===== src/rtl/mem_stage_pkg.sv =====
// mem_stage_pkg: shared widths, opcodes, sentinel values, access-size and
// FSM-state enums for the 64-bit RISC-V memory-access stage.
package mem_stage_pkg;

   localparam int unsigned RegBus     = 64;
   localparam int unsigned AddrBus    = 64;
   localparam int unsigned RegAddrBus = 5;
   localparam int unsigned OpcodeBus  = 7;
   localparam int unsigned FunctBus3  = 3;

   localparam logic [OpcodeBus-1:0] Opcode_Load    = 7'b0000011;
   localparam logic [OpcodeBus-1:0] Opcode_Store   = 7'b0100011;
   localparam logic [OpcodeBus-1:0] Opcode_InValid = 7'b0000000;

   localparam logic [AddrBus-1:0] Invalid_pc = '0;

   localparam logic WriteEnable  = 1'b1;
   localparam logic WriteDisable = 1'b0;

   // Access size, encoded as funct3[1:0].
   typedef enum logic [1:0] {
      MEM_B = 2'b00,
      MEM_H = 2'b01,
      MEM_W = 2'b10,
      MEM_D = 2'b11
   } mem_size_e;

   typedef enum logic [1:0] {
      MEM_IDLE      = 2'b00,
      MEM_REQ_WAIT  = 2'b01,
      MEM_RESP_WAIT = 2'b10,
      MEM_DONE      = 2'b11
   } mem_state_e;

   // True when the low address bits are not a multiple of the access size.
   function automatic logic addr_misaligned(input logic [2:0] off, input mem_size_e size);
      logic r;
      case (size)
         MEM_B:   r = 1'b0;
         MEM_H:   r = off[0];
         MEM_W:   r = |off[1:0];
         default: r = |off;
      endcase
      return r;
   endfunction

endpackage


===== src/rtl/mem_lane_align.sv =====
// mem_lane_align: purely combinational byte-lane logic for the memory stage.
//   off_i        in  3   byte offset within the doubleword (addr[2:0])
//   size_i       in  2   access size (mem_size_e)
//   zext_i       in  1   1 = zero-extend load data, 0 = sign-extend
//   store_data_i in  64  rs2 value to be stored
//   rdata_i      in  64  aligned doubleword returned by memory
//   wmask_o      out 8   byte-enable mask shifted into place
//   wdata_o      out 64  store data shifted into its byte lanes
//   load_o       out 64  extracted and extended load data
module mem_lane_align
   import mem_stage_pkg::*;
(
   input  logic [2:0]        off_i,
   input  mem_size_e         size_i,
   input  logic              zext_i,
   input  logic [RegBus-1:0] store_data_i,
   input  logic [RegBus-1:0] rdata_i,
   output logic [7:0]        wmask_o,
   output logic [RegBus-1:0] wdata_o,
   output logic [RegBus-1:0] load_o
);

   logic [7:0]        base_mask;
   logic [5:0]        bit_shift;
   logic [RegBus-1:0] rshift;

   assign bit_shift = {off_i, 3'b000};

   always_comb begin
      case (size_i)
         MEM_B:   base_mask = 8'h01;
         MEM_H:   base_mask = 8'h03;
         MEM_W:   base_mask = 8'h0F;
         default: base_mask = 8'hFF;
      endcase
   end

   // An access that would cross the doubleword simply loses its upper lanes.
   assign wmask_o = base_mask << off_i;
   assign wdata_o = store_data_i << bit_shift;
   assign rshift  = rdata_i >> bit_shift;

   always_comb begin
      case (size_i)
         MEM_B:   load_o = zext_i ? {56'b0, rshift[7:0]}  : {{56{rshift[7]}},  rshift[7:0]};
         MEM_H:   load_o = zext_i ? {48'b0, rshift[15:0]} : {{48{rshift[15]}}, rshift[15:0]};
         MEM_W:   load_o = zext_i ? {32'b0, rshift[31:0]} : {{32{rshift[31]}}, rshift[31:0]};
         default: load_o = rshift;
      endcase
   end

endmodule


===== src/rtl/mem_stage.sv =====
// mem_stage: memory-access stage between EX/MEM and MEM/WB.
// Runs loads/stores over a request/response data-memory port, stalls the
// pipeline while an access is outstanding, and passes non-memory
// instructions straight through in the same cycle.
// Ports:
//   clk, rst                   clock, synchronous active-high reset
//   rd_addr_i/wreg_i/wdata_i   EX/MEM destination, write flag, ALU result (address)
//   store_data_i, pc_i         rs2 value, instruction PC (Invalid_pc = bubble)
//   opcode_i, funct3_i         instruction decode fields
//   rd_addr_o/wreg_o/wdata_o/pc_o  MEM/WB fields
//   mem_stall_req_o            stall request to pipeline control
//   dmem_*                     data-memory request/response port
//   misalign_o                 misaligned-access flag
// Optional feature: define MEM_MISALIGN_CHECK_EN to trap misaligned accesses
// (no request issued, misalign_o pulses, op retires without a write).
module mem_stage
   import mem_stage_pkg::*;
(
   input  logic                  clk,
   input  logic                  rst,
   input  logic [RegAddrBus-1:0] rd_addr_i,
   input  logic                  wreg_i,
   input  logic [RegBus-1:0]     wdata_i,
   input  logic [RegBus-1:0]     store_data_i,
   input  logic [AddrBus-1:0]    pc_i,
   input  logic [OpcodeBus-1:0]  opcode_i,
   input  logic [FunctBus3-1:0]  funct3_i,
   output logic [RegAddrBus-1:0] rd_addr_o,
   output logic                  wreg_o,
   output logic [RegBus-1:0]     wdata_o,
   output logic [AddrBus-1:0]    pc_o,
   output logic                  mem_stall_req_o,
   output logic                  dmem_req_o,
   output logic                  dmem_we_o,
   output logic [AddrBus-1:0]    dmem_addr_o,
   output logic [RegBus-1:0]     dmem_wdata_o,
   output logic [7:0]            dmem_wmask_o,
   input  logic                  dmem_ready_i,
   input  logic                  dmem_rvalid_i,
   input  logic [RegBus-1:0]     dmem_rdata_i,
   output logic                  misalign_o
);

   mem_state_e        state_q, state_d;
   logic [RegBus-1:0] load_q, load_d;
   logic [RegBus-1:0] load_ext;
   logic              is_load, is_store, mem_op, misaligned;
   mem_size_e         size;

   assign is_load  = (opcode_i == Opcode_Load);
   assign is_store = (opcode_i == Opcode_Store);
   assign mem_op   = (is_load || is_store) && (pc_i != Invalid_pc);
   assign size     = mem_size_e'(funct3_i[1:0]);

   assign dmem_we_o   = is_store;
   assign dmem_addr_o = wdata_i;

   mem_lane_align u_align (
      .off_i        (wdata_i[2:0]),
      .size_i       (size),
      .zext_i       (funct3_i[2] & is_load),
      .store_data_i (store_data_i),
      .rdata_i      (dmem_rdata_i),
      .wmask_o      (dmem_wmask_o),
      .wdata_o      (dmem_wdata_o),
      .load_o       (load_ext)
   );

`ifdef MEM_MISALIGN_CHECK_EN
   logic misalign_q;
   assign misaligned = mem_op && addr_misaligned(wdata_i[2:0], size);
   // Set only on the IDLE->DONE trap transition, so it lasts exactly the DONE cycle.
   always_ff @(posedge clk) begin
      if (rst) misalign_q <= 1'b0;
      else     misalign_q <= (state_q == MEM_IDLE) && misaligned;
   end
   assign misalign_o = misalign_q;
`else
   assign misaligned = 1'b0;
   assign misalign_o = 1'b0;
`endif

   always_ff @(posedge clk) begin
      if (rst) begin
         state_q <= MEM_IDLE;
         load_q  <= '0;
      end else begin
         state_q <= state_d;
         load_q  <= load_d;
      end
   end

   always_comb begin
      state_d    = state_q;
      load_d     = load_q;
      dmem_req_o = 1'b0;
      case (state_q)
         MEM_IDLE, MEM_REQ_WAIT: begin
            if (mem_op || state_q == MEM_REQ_WAIT) begin
               if (misaligned) begin
                  state_d = MEM_DONE;
               end else begin
                  dmem_req_o = 1'b1;
                  // rvalid only counts when it accompanies the accepting ready.
                  if (dmem_ready_i && dmem_rvalid_i) begin
                     state_d = MEM_DONE;
                     if (is_load) load_d = load_ext;
                  end else if (dmem_ready_i) begin
                     state_d = MEM_RESP_WAIT;
                  end else begin
                     state_d = MEM_REQ_WAIT;
                  end
               end
            end
         end
         MEM_RESP_WAIT: begin
            if (dmem_rvalid_i) begin
               state_d = MEM_DONE;
               if (is_load) load_d = load_ext;
            end
         end
         default: state_d = MEM_IDLE;
      endcase
   end

   always_comb begin
      mem_stall_req_o = mem_op && (state_q != MEM_DONE);
      rd_addr_o       = rd_addr_i;
      wreg_o          = wreg_i;
      wdata_o         = wdata_i;
      pc_o            = pc_i;
      if (mem_stall_req_o) begin
         rd_addr_o = '0;
         wreg_o    = WriteDisable;
         wdata_o   = '0;
         pc_o      = Invalid_pc;
      end else if (mem_op && state_q == MEM_DONE) begin
         if (is_store || misalign_o) begin
            wreg_o  = WriteDisable;
            wdata_o = '0;
         end else begin
            wdata_o = load_q;
         end
      end
   end

endmodule


===== config.mk =====
export PLATFORM = ihp-sg13g2
export DESIGN_NAME = mem_stage
export DESIGN_NICKNAME = d
export VERILOG_FILES = /design/src/rtl/mem_stage_pkg.sv /design/src/rtl/mem_lane_align.sv /design/src/rtl/mem_stage.sv
export SDC_FILE = /design/constraint.sdc
export NUM_CORES = 1
export LEC_CHECK = 0
export ABC_AREA = 1
export ABC_CLOCK_PERIOD_IN_PS = 2000
export BUFFER_PORTS_ARGS = -buffer_cell sg13g2_buf_2
export CORE_MARGIN = 20
export CORE_UTILIZATION = 45
export DETAILED_ROUTE_END_ITERATION = 7
export PLACE_DENSITY = 0.8
export SLEW_MARGIN = 20
export SYNTH_ARGS = -nofsm -noshare
export SYNTH_HDL_FRONTEND = slang
export SYNTH_SLANG_ARGS = --single-unit

===== constraint.sdc =====
create_clock -name clk -period 2 [get_ports clk]
set_clock_uncertainty 0.2 [all_clocks]
set_input_delay 0.5 -clock clk [delete_from_list [all_inputs] [get_ports clk]]
set_output_delay 0.5 -clock clk [all_outputs]
set_load 0.05 [all_outputs]

==> results.md, run 1 <==
* Grt ovf at 0
* Initial Util at 46.6%
* Worst setup EP type: primary output
* H-tree depth at 4
* RSZ-0062 raised after global routing: true
* Ratio of cells with drive above 1 in the final layout at 52.9%
* PwrDens at 197 nW/um^2
* Seq/Total Area, Yosys at 18.8%
* Final Wtd Congestion at 0.696
* Final Cycle Share at 135%
* FF+latch count, synth at 66
* Final WL at 118000 microns
* Metal2 GRT Util at 52.1%
* GR Layer Usage Metal3 at 30.0%
* Metal4 WL at 28900 microns
* Least-Margin Pin Slew at 401 ps
* Complex-gate fraction of the synthesized area at 18.2%
* Post-synthesis xor/xnor area fraction at 0%
* Max VDD drop at 0.00480 V
* Mux contribution to synthesized area at 2.22%
* Clock-pin slew on the worst setup and hold paths at 30 ps
* Simple-Gate Fraction of Synth Area at 45.0%
* Sink Count at 66
* Layout area overhead at 91.6%
* Max Clk Rate at 0.371 GHz
* Post-synthesis instance total at 1616
* Failing checks: max-fanout violations, negative setup slack
* CP arrival at 2000 ps
* Total power at 0.00647 W
* IO Port Bufs at 548
* Slowest-stage cell, CP: nand2_1
* Pre-CTS setup slack at -433 ps
* Via density at 7.53
* Largest net degree at the start of global routing at 17
* Die X at 235 microns
* I/O pin count at 550
* Data required, critical path at 1300 ps
* TritonCTS clock tree: done
* Chip height at 235 microns
* Final worst-path setup slack at -697 ps
* Final net count at 2774
* GRT Metal4 Usage at 10.3%
* CP peak stage delay at 190 ps
* CTS Buffer Depth at 2
* GRT Util Overall at 22.3%
* Vias at 18888
* Hold crit path type: reg2reg
* Top Usage Layer GRT: Metal2
* Status: finished with violations
* ANT cells at 0
* Number of global-route vias before repair at 15697
* Number of buffers created by CTS at 17
* 1st-pass router iterations at 6
* Fill cells at 701
* Metal3 WL at 44400 microns
* Later-pin clock latency in the skew report at 310 ps
* Initial antenna violation count at 0
* Metal2 Wirelength at 42600 microns
* Root buf cell: buf_8
* DRT antenna net count at 0
* Final setup viols at 236
* HPWL Detailed at 59500 microns
* Tmin final at 2700 ps
* Final Hold Fails at 0
* DR WL/cell at 47.0 microns
* Largest family of logic cells by synthesized area: simple AND/OR/NAND/NOR gates
* Avg Cell Area, Syn at 10.6 sq um
* MaxCap Viol Count at 0
* Row count at 50
* Distinct cells, synth at 32
* First-pass GRT wire length at 135000 microns
* Tap cells at 0
* Setup crit start kind: primary input
* DRC Markers at 0
* Worst Setup Path Type: in2out
* Core ar. at 36800 sq um
* Final Max Slew Viols at 0
* Static Leak at 793 nW
* CP max FO at 7
* Synthesized area at 17200 sq um
* Crit path cell chain: buf_2, nor2_1, nand2_1, nor2_2, nand2_2, nor2_2, nand2_2, nand2_2, buf_8, nor2_2, buf_8, buf_16, nor2b_2, buf_8
* Die area at 55300 sq um
* Ys Warns at 1
* Drt initial violations at 3062
* Max-fanout violation count at 1
* Worst rel slew slack at 84.0%
* Hold-fix buffers, CTS at 0
Yosys cell counts, drive strengths merged:
cell	count	area (sq um)
nor2	165	1220
a21o	54	686
a22oi	16	174
and2	1	9.07
nor3	88	842
and3	1	12.7
dfrbpq	66	3230
nand3	57	517
nand2	353	2960
inv	137	764
mux2	21	381
nor2b	136	1420
tiehi	1	7.26
nand2b	66	604
tielo	1	7.26
o21ai	138	1250
nand4	11	120
nand3b	1	12.7
buf	191	1920
nor4	1	10.9
a21oi	111	1010
kinds of logic after synthesis:
logic type | Yosys count
muxes | 21
buffers and inverters | 328
AOI/OAI and AO/OA | 319
other | 2
and+or+nand+nor | 880
DFF | 66
flip-flops by register name, indices dropped and copies added (netlist names):
name	flops
load_q	64
state_q	2
worst max-delay path, delay by kind of cell:
family                 cells  cell delay [ps]
AND/OR/NAND/NOR            9              980
buffers and inverters      5              520
power breakdown:
part           internal, W  switching, W
Combinational      0.00111       0.00162
Clock              0.00122      0.000727
Sequential         0.00179   0.000000808
Total              0.00412       0.00235
final cells by class:
| cell class | count | area (sq um) | area share, % |
|---|---|---|---|
| multi-input cells | 1220 | 12800 | 39.0 |
| clock buffers | 17 | 749 | 2.28 |
| tie cells | 67 | 486 | 1.48 |
| inverters | 137 | 806 | 2.45 |
| repair buffers | 989 | 14700 | 44.7 |
| flip-flops and latches | 66 | 3230 | 9.84 |
| clock inverters | 14 | 76.2 | 0.232 |
stage by stage:
stage	TNS, ps	util, %	instance area, sq um	hold slack [ps]	std cells
final	-116800	89.2	32900	169	2510
after floorplan	-18780	-	19600	86.8	1681
after global placement	-67230	69.3	25500	101	2429
after detailed placement	-73700	69.3	25500	102	2430
after global routing	-110790	89.2	32900	181	2510
after CTS	-34340	83.4	30700	112	2487
metal layers:
metal,up-vias,part of all wire [%]
Metal4,431,24
Metal3,2986,38
Metal5,-,1.8
Metal1,6864,-
Metal2,8607,36
worst paths after layout:
kind                      startpoint                       to  slack [ps]  cells past startpoint
max                          pc_i[0]                 pc_o[26]        -700                     14
min           load_q[9]$_SDFFE_PP0P_   load_q[9]$_SDFFE_PP0P_         170                      2
max reg2reg  state_q[1]$_SDFFE_PP0P_  load_q[16]$_SDFFE_PP0P_        -230                     12
min reg2reg   load_q[9]$_SDFFE_PP0P_   load_q[9]$_SDFFE_PP0P_         170                      2
cell usage in the layout (no fill, tap or decap), drive strengths merged, types with 16 or more instances in the layout:
| cell type | synthesis | layout |
|---|---|---|
| a21o | 54 | 54 |
| a21oi | 111 | 111 |
| a22oi | 16 | 16 |
| buf | 191 | 1006 |
| dfrbpq | 66 | 66 |
| inv | 137 | 151 |
| mux2 | 21 | 21 |
| nand2 | 353 | 353 |
| nand2b | 66 | 66 |
| nand3 | 57 | 57 |
| nor2 | 165 | 165 |
| nor2b | 136 | 136 |
| nor3 | 88 | 88 |
| o21ai | 138 | 138 |
| tiehi | 1 | 66 |
repair_timing:
action | CTS | global route
resized for setup | 535 | 230
pin swaps | 68 | 72
setup buffers | 55 | 38
endpoints found under the setup margin | 241 | 261
No activity file was read; power rests on OpenSTA's default activity.
==> run 2: changes to the inputs <==
Settings changed: PLACE_DENSITY 0.8 to 0.77.
==> run 2 against run 1 <==
The run still ends with max-fanout violations, negative setup slack unresolved; critical path type unchanged; setup slack improved by 170 ps; combinational power decreased by 4%; wire length is 13% lower; highest routed layer unchanged; sequential cell count unchanged; via count is 7.8% lower.
==> results.md, run 2 (synthesis gave the netlist of run 1 again) <==
* Clock-pin slew on the worst setup and hold paths at 30 ps (about the same)
* Hold depth at 4 (was 2)
* Tap cells at 0 (unchanged)
* Worst setup EP type: primary output (unchanged)
* Sink Count at 66 (unchanged)
* RSZ-0062 raised after global routing: true (unchanged)
* CTS Buffer Depth at 2 (unchanged)
* Vias at 17422 (was 18888)
* Final net count at 2785 (was 2774)
* Final Max Slew Viols at 0 (unchanged)
* Final Wtd Congestion at 0.653 (was 0.696)
* GRT Util Overall at 18.9% (was 22.3%)
* Die area at 55300 sq um (unchanged)
* Max reg flops at 64 (unchanged)
* Hold Path Origin: load_q[2]$_SDFFE_PP0P_ (was load_q[9]$_SDFFE_PP0P_)
* Data required, critical path at 1300 ps (about the same)
* Tmin final at 2530 ps (was 2700 ps)
* Final WL at 103000 microns (was 118000 microns)
* Die X at 235 microns (unchanged)
* Layout area overhead at 90.5% (was 91.6%)
* Initial antenna violation count at 0 (unchanged)
* Largest net degree at the start of global routing at 17 (unchanged)
* Hold WS at 155 ps (was 169 ps)
* Worst Setup Path Type: in2out (unchanged)
* Largest regs: load_q x64, state_q x2 (unchanged)
* DRC Markers at 0 (unchanged)
* DR WL/cell at 40.7 microns (was 47.0 microns)
* Setup TNS at -75650 ps (was -116800 ps)
* Top reg by flops: load_q (unchanged)
* MaxCap Viol Count at 0 (unchanged)
* Number of global-route vias before repair at 14166 (was 15697)
* Max Clk Rate at 0.395 GHz (was 0.371 GHz)
* Max VDD drop at 0.0106 V (was 0.00480 V)
* Root buf cell: buf_8 (unchanged)
* Later-pin clock latency in the skew report at 300 ps (was 310 ps)
* CP arrival at 1830 ps (was 2000 ps)
* Hold crit path type: reg2reg (unchanged)
* Total power at 0.00629 W (was 0.00647 W)
* Core ar. at 36800 sq um (unchanged)
* Most frequent cells in the layout: 390 x buf_2, 247 x buf_1, 223 x buf_8, 189 x nand2_1, 164 x nand2_2 (was 390 x buf_2, 238 x buf_1, 226 x buf_8, 178 x nand2_1, 175 x nand2_2)
* ANT cells at 0 (unchanged)
* R2r setup slk at -10 ps (was -230 ps)
* Status: finished with violations (unchanged)
* Max-fanout violation count at 1 (unchanged)
* HPWL Detailed at 56700 microns (was 59500 microns)
* Final Cycle Share at 127% (was 135%)
* Row count at 50 (unchanged)
* IO Port Bufs at 548 (unchanged)
* TritonCTS clock tree: done (unchanged)
* Hold EP: load_q[2]$_SDFFE_PP0P_ (was load_q[9]$_SDFFE_PP0P_)
* H-tree depth at 4 (unchanged)
* Initial Util at 46.6% (unchanged)
* Worst rel slew slack at 88.5% (was 84.0%)
* Chip height at 235 microns (unchanged)
* Via density at 6.91 (was 7.53)
* R2r startpoint: state_q[1]$_SDFFE_PP0P_ (unchanged)
* Failing checks: max-fanout violations, negative setup slack (unchanged)
* Number of buffers created by CTS at 17 (unchanged)
* Grt ovf at 0 (unchanged)
* Final Hold Fails at 0 (unchanged)
* PwrDens at 192 nW/um^2 (was 197 nW/um^2)
* Crit Reg-Reg Endpoint: load_q[44]$_SDFFE_PP0P_ (was load_q[16]$_SDFFE_PP0P_)
* Final worst-path setup slack at -531 ps (was -697 ps)
* First-pass GRT wire length at 116000 microns (was 135000 microns)
* Reg2Reg Depth at 10 (was 12)
* Final setup viols at 229 (was 236)
* Least-Margin Pin Slew at 287 ps (was 401 ps)
* 1st-pass router iterations at 5 (was 6)
* Most common cell after layout, fill and taps aside: buf_2 (unchanged)
* Drt initial violations at 2455 (was 3062)
* Ratio of cells with drive above 1 in the final layout at 51.4% (was 52.9%)
* Setup crit start kind: primary input (unchanged)
* Static Leak at 784 nW (was 793 nW)
* DRT antenna net count at 0 (unchanged)
* Fin util at 88.7% (was 89.2%)
* CP max FO at 8 (was 7)
* I/O pin count at 550 (unchanged)
==> run 2: changes by cell type in the layout (fill, tap and decap cells not counted), sizes merged <==
cell,before,now
buf,1006,1017
==> run 2: report_power, final <==
group	total, W	switching, W	internal [W]
sequential	0.00179	0.000000774	0.00179
clock	0.00187	0.000648	0.00122
combinational	0.00263	0.00152	0.00112
total	0.00629	0.00217	0.00412
==> run 2: through the flow <==
stage          instance area [sq um]  worst slack [ps]  cells
4_1_cts                        29800              -308   2492
5_1_grt                        32700              -566   2521
2_1_floorplan                  19600              -191   1681
6_report                       32700              -531   2521
3_3_place_gp                   25600              -462   2431
3_5_place_dp                   25700              -476   2435
==> run 2: worst max-delay path, stage by stage <==
cell	delay (ps)
buf_16	50
nand2_2	70
nor3_2	170
nand2_2	100
inv_2	60
nand2_2	110
buf_8	140
buf_8	90
buf_16	80
nor3_2	190
a21o_2	170
buf_8	100
==> run 2: layout make-up <==
class                           count  area, sq um
Clock buffer                       17          749
Clock inverter                     14         76.2
Fill cell                         821         4150
Inverter                          137          809
Multi-Input combinational cell   1220        12600
Sequential cell                    66         3230
Tie cell                           67          486
Timing Repair Buffer             1000        14700
==> run 2: layer usage <==
metal   wire [microns]  up-vias  GRT usage (%)
Metal1               -     6876              -
Metal2           41100     8128           48.4
Metal3           38300     2206           25.8
Metal4           21300      212           4.48
Metal5            1990        -              0
==> run 2: worst max path at each step <==
stage,from,endpoint,slack [ps],depth (start not counted)
after CTS,pc_i[49],wdata_o[40],-310,14
after global routing,opcode_i[1],wdata_o[30],-570,12
final,opcode_i[1],wdata_o[19],-530,12
after global placement,pc_i[57],wdata_o[42],-460,13
after floorplan,wdata_i[0],dmem_wdata_o[49],-190,8
after detailed placement,pc_i[57],wdata_o[43],-480,13
==> run 2: timing repair <==
item | 4_1_cts | 5_1_grt
resized for setup | 403 | 322
pin swaps | 47 | 91
hold endpoints to repair | 0 | 0
setup buffers | 27 | 35
endpoints found under the setup margin | 271 | 261
hold buffers | 0 | 0
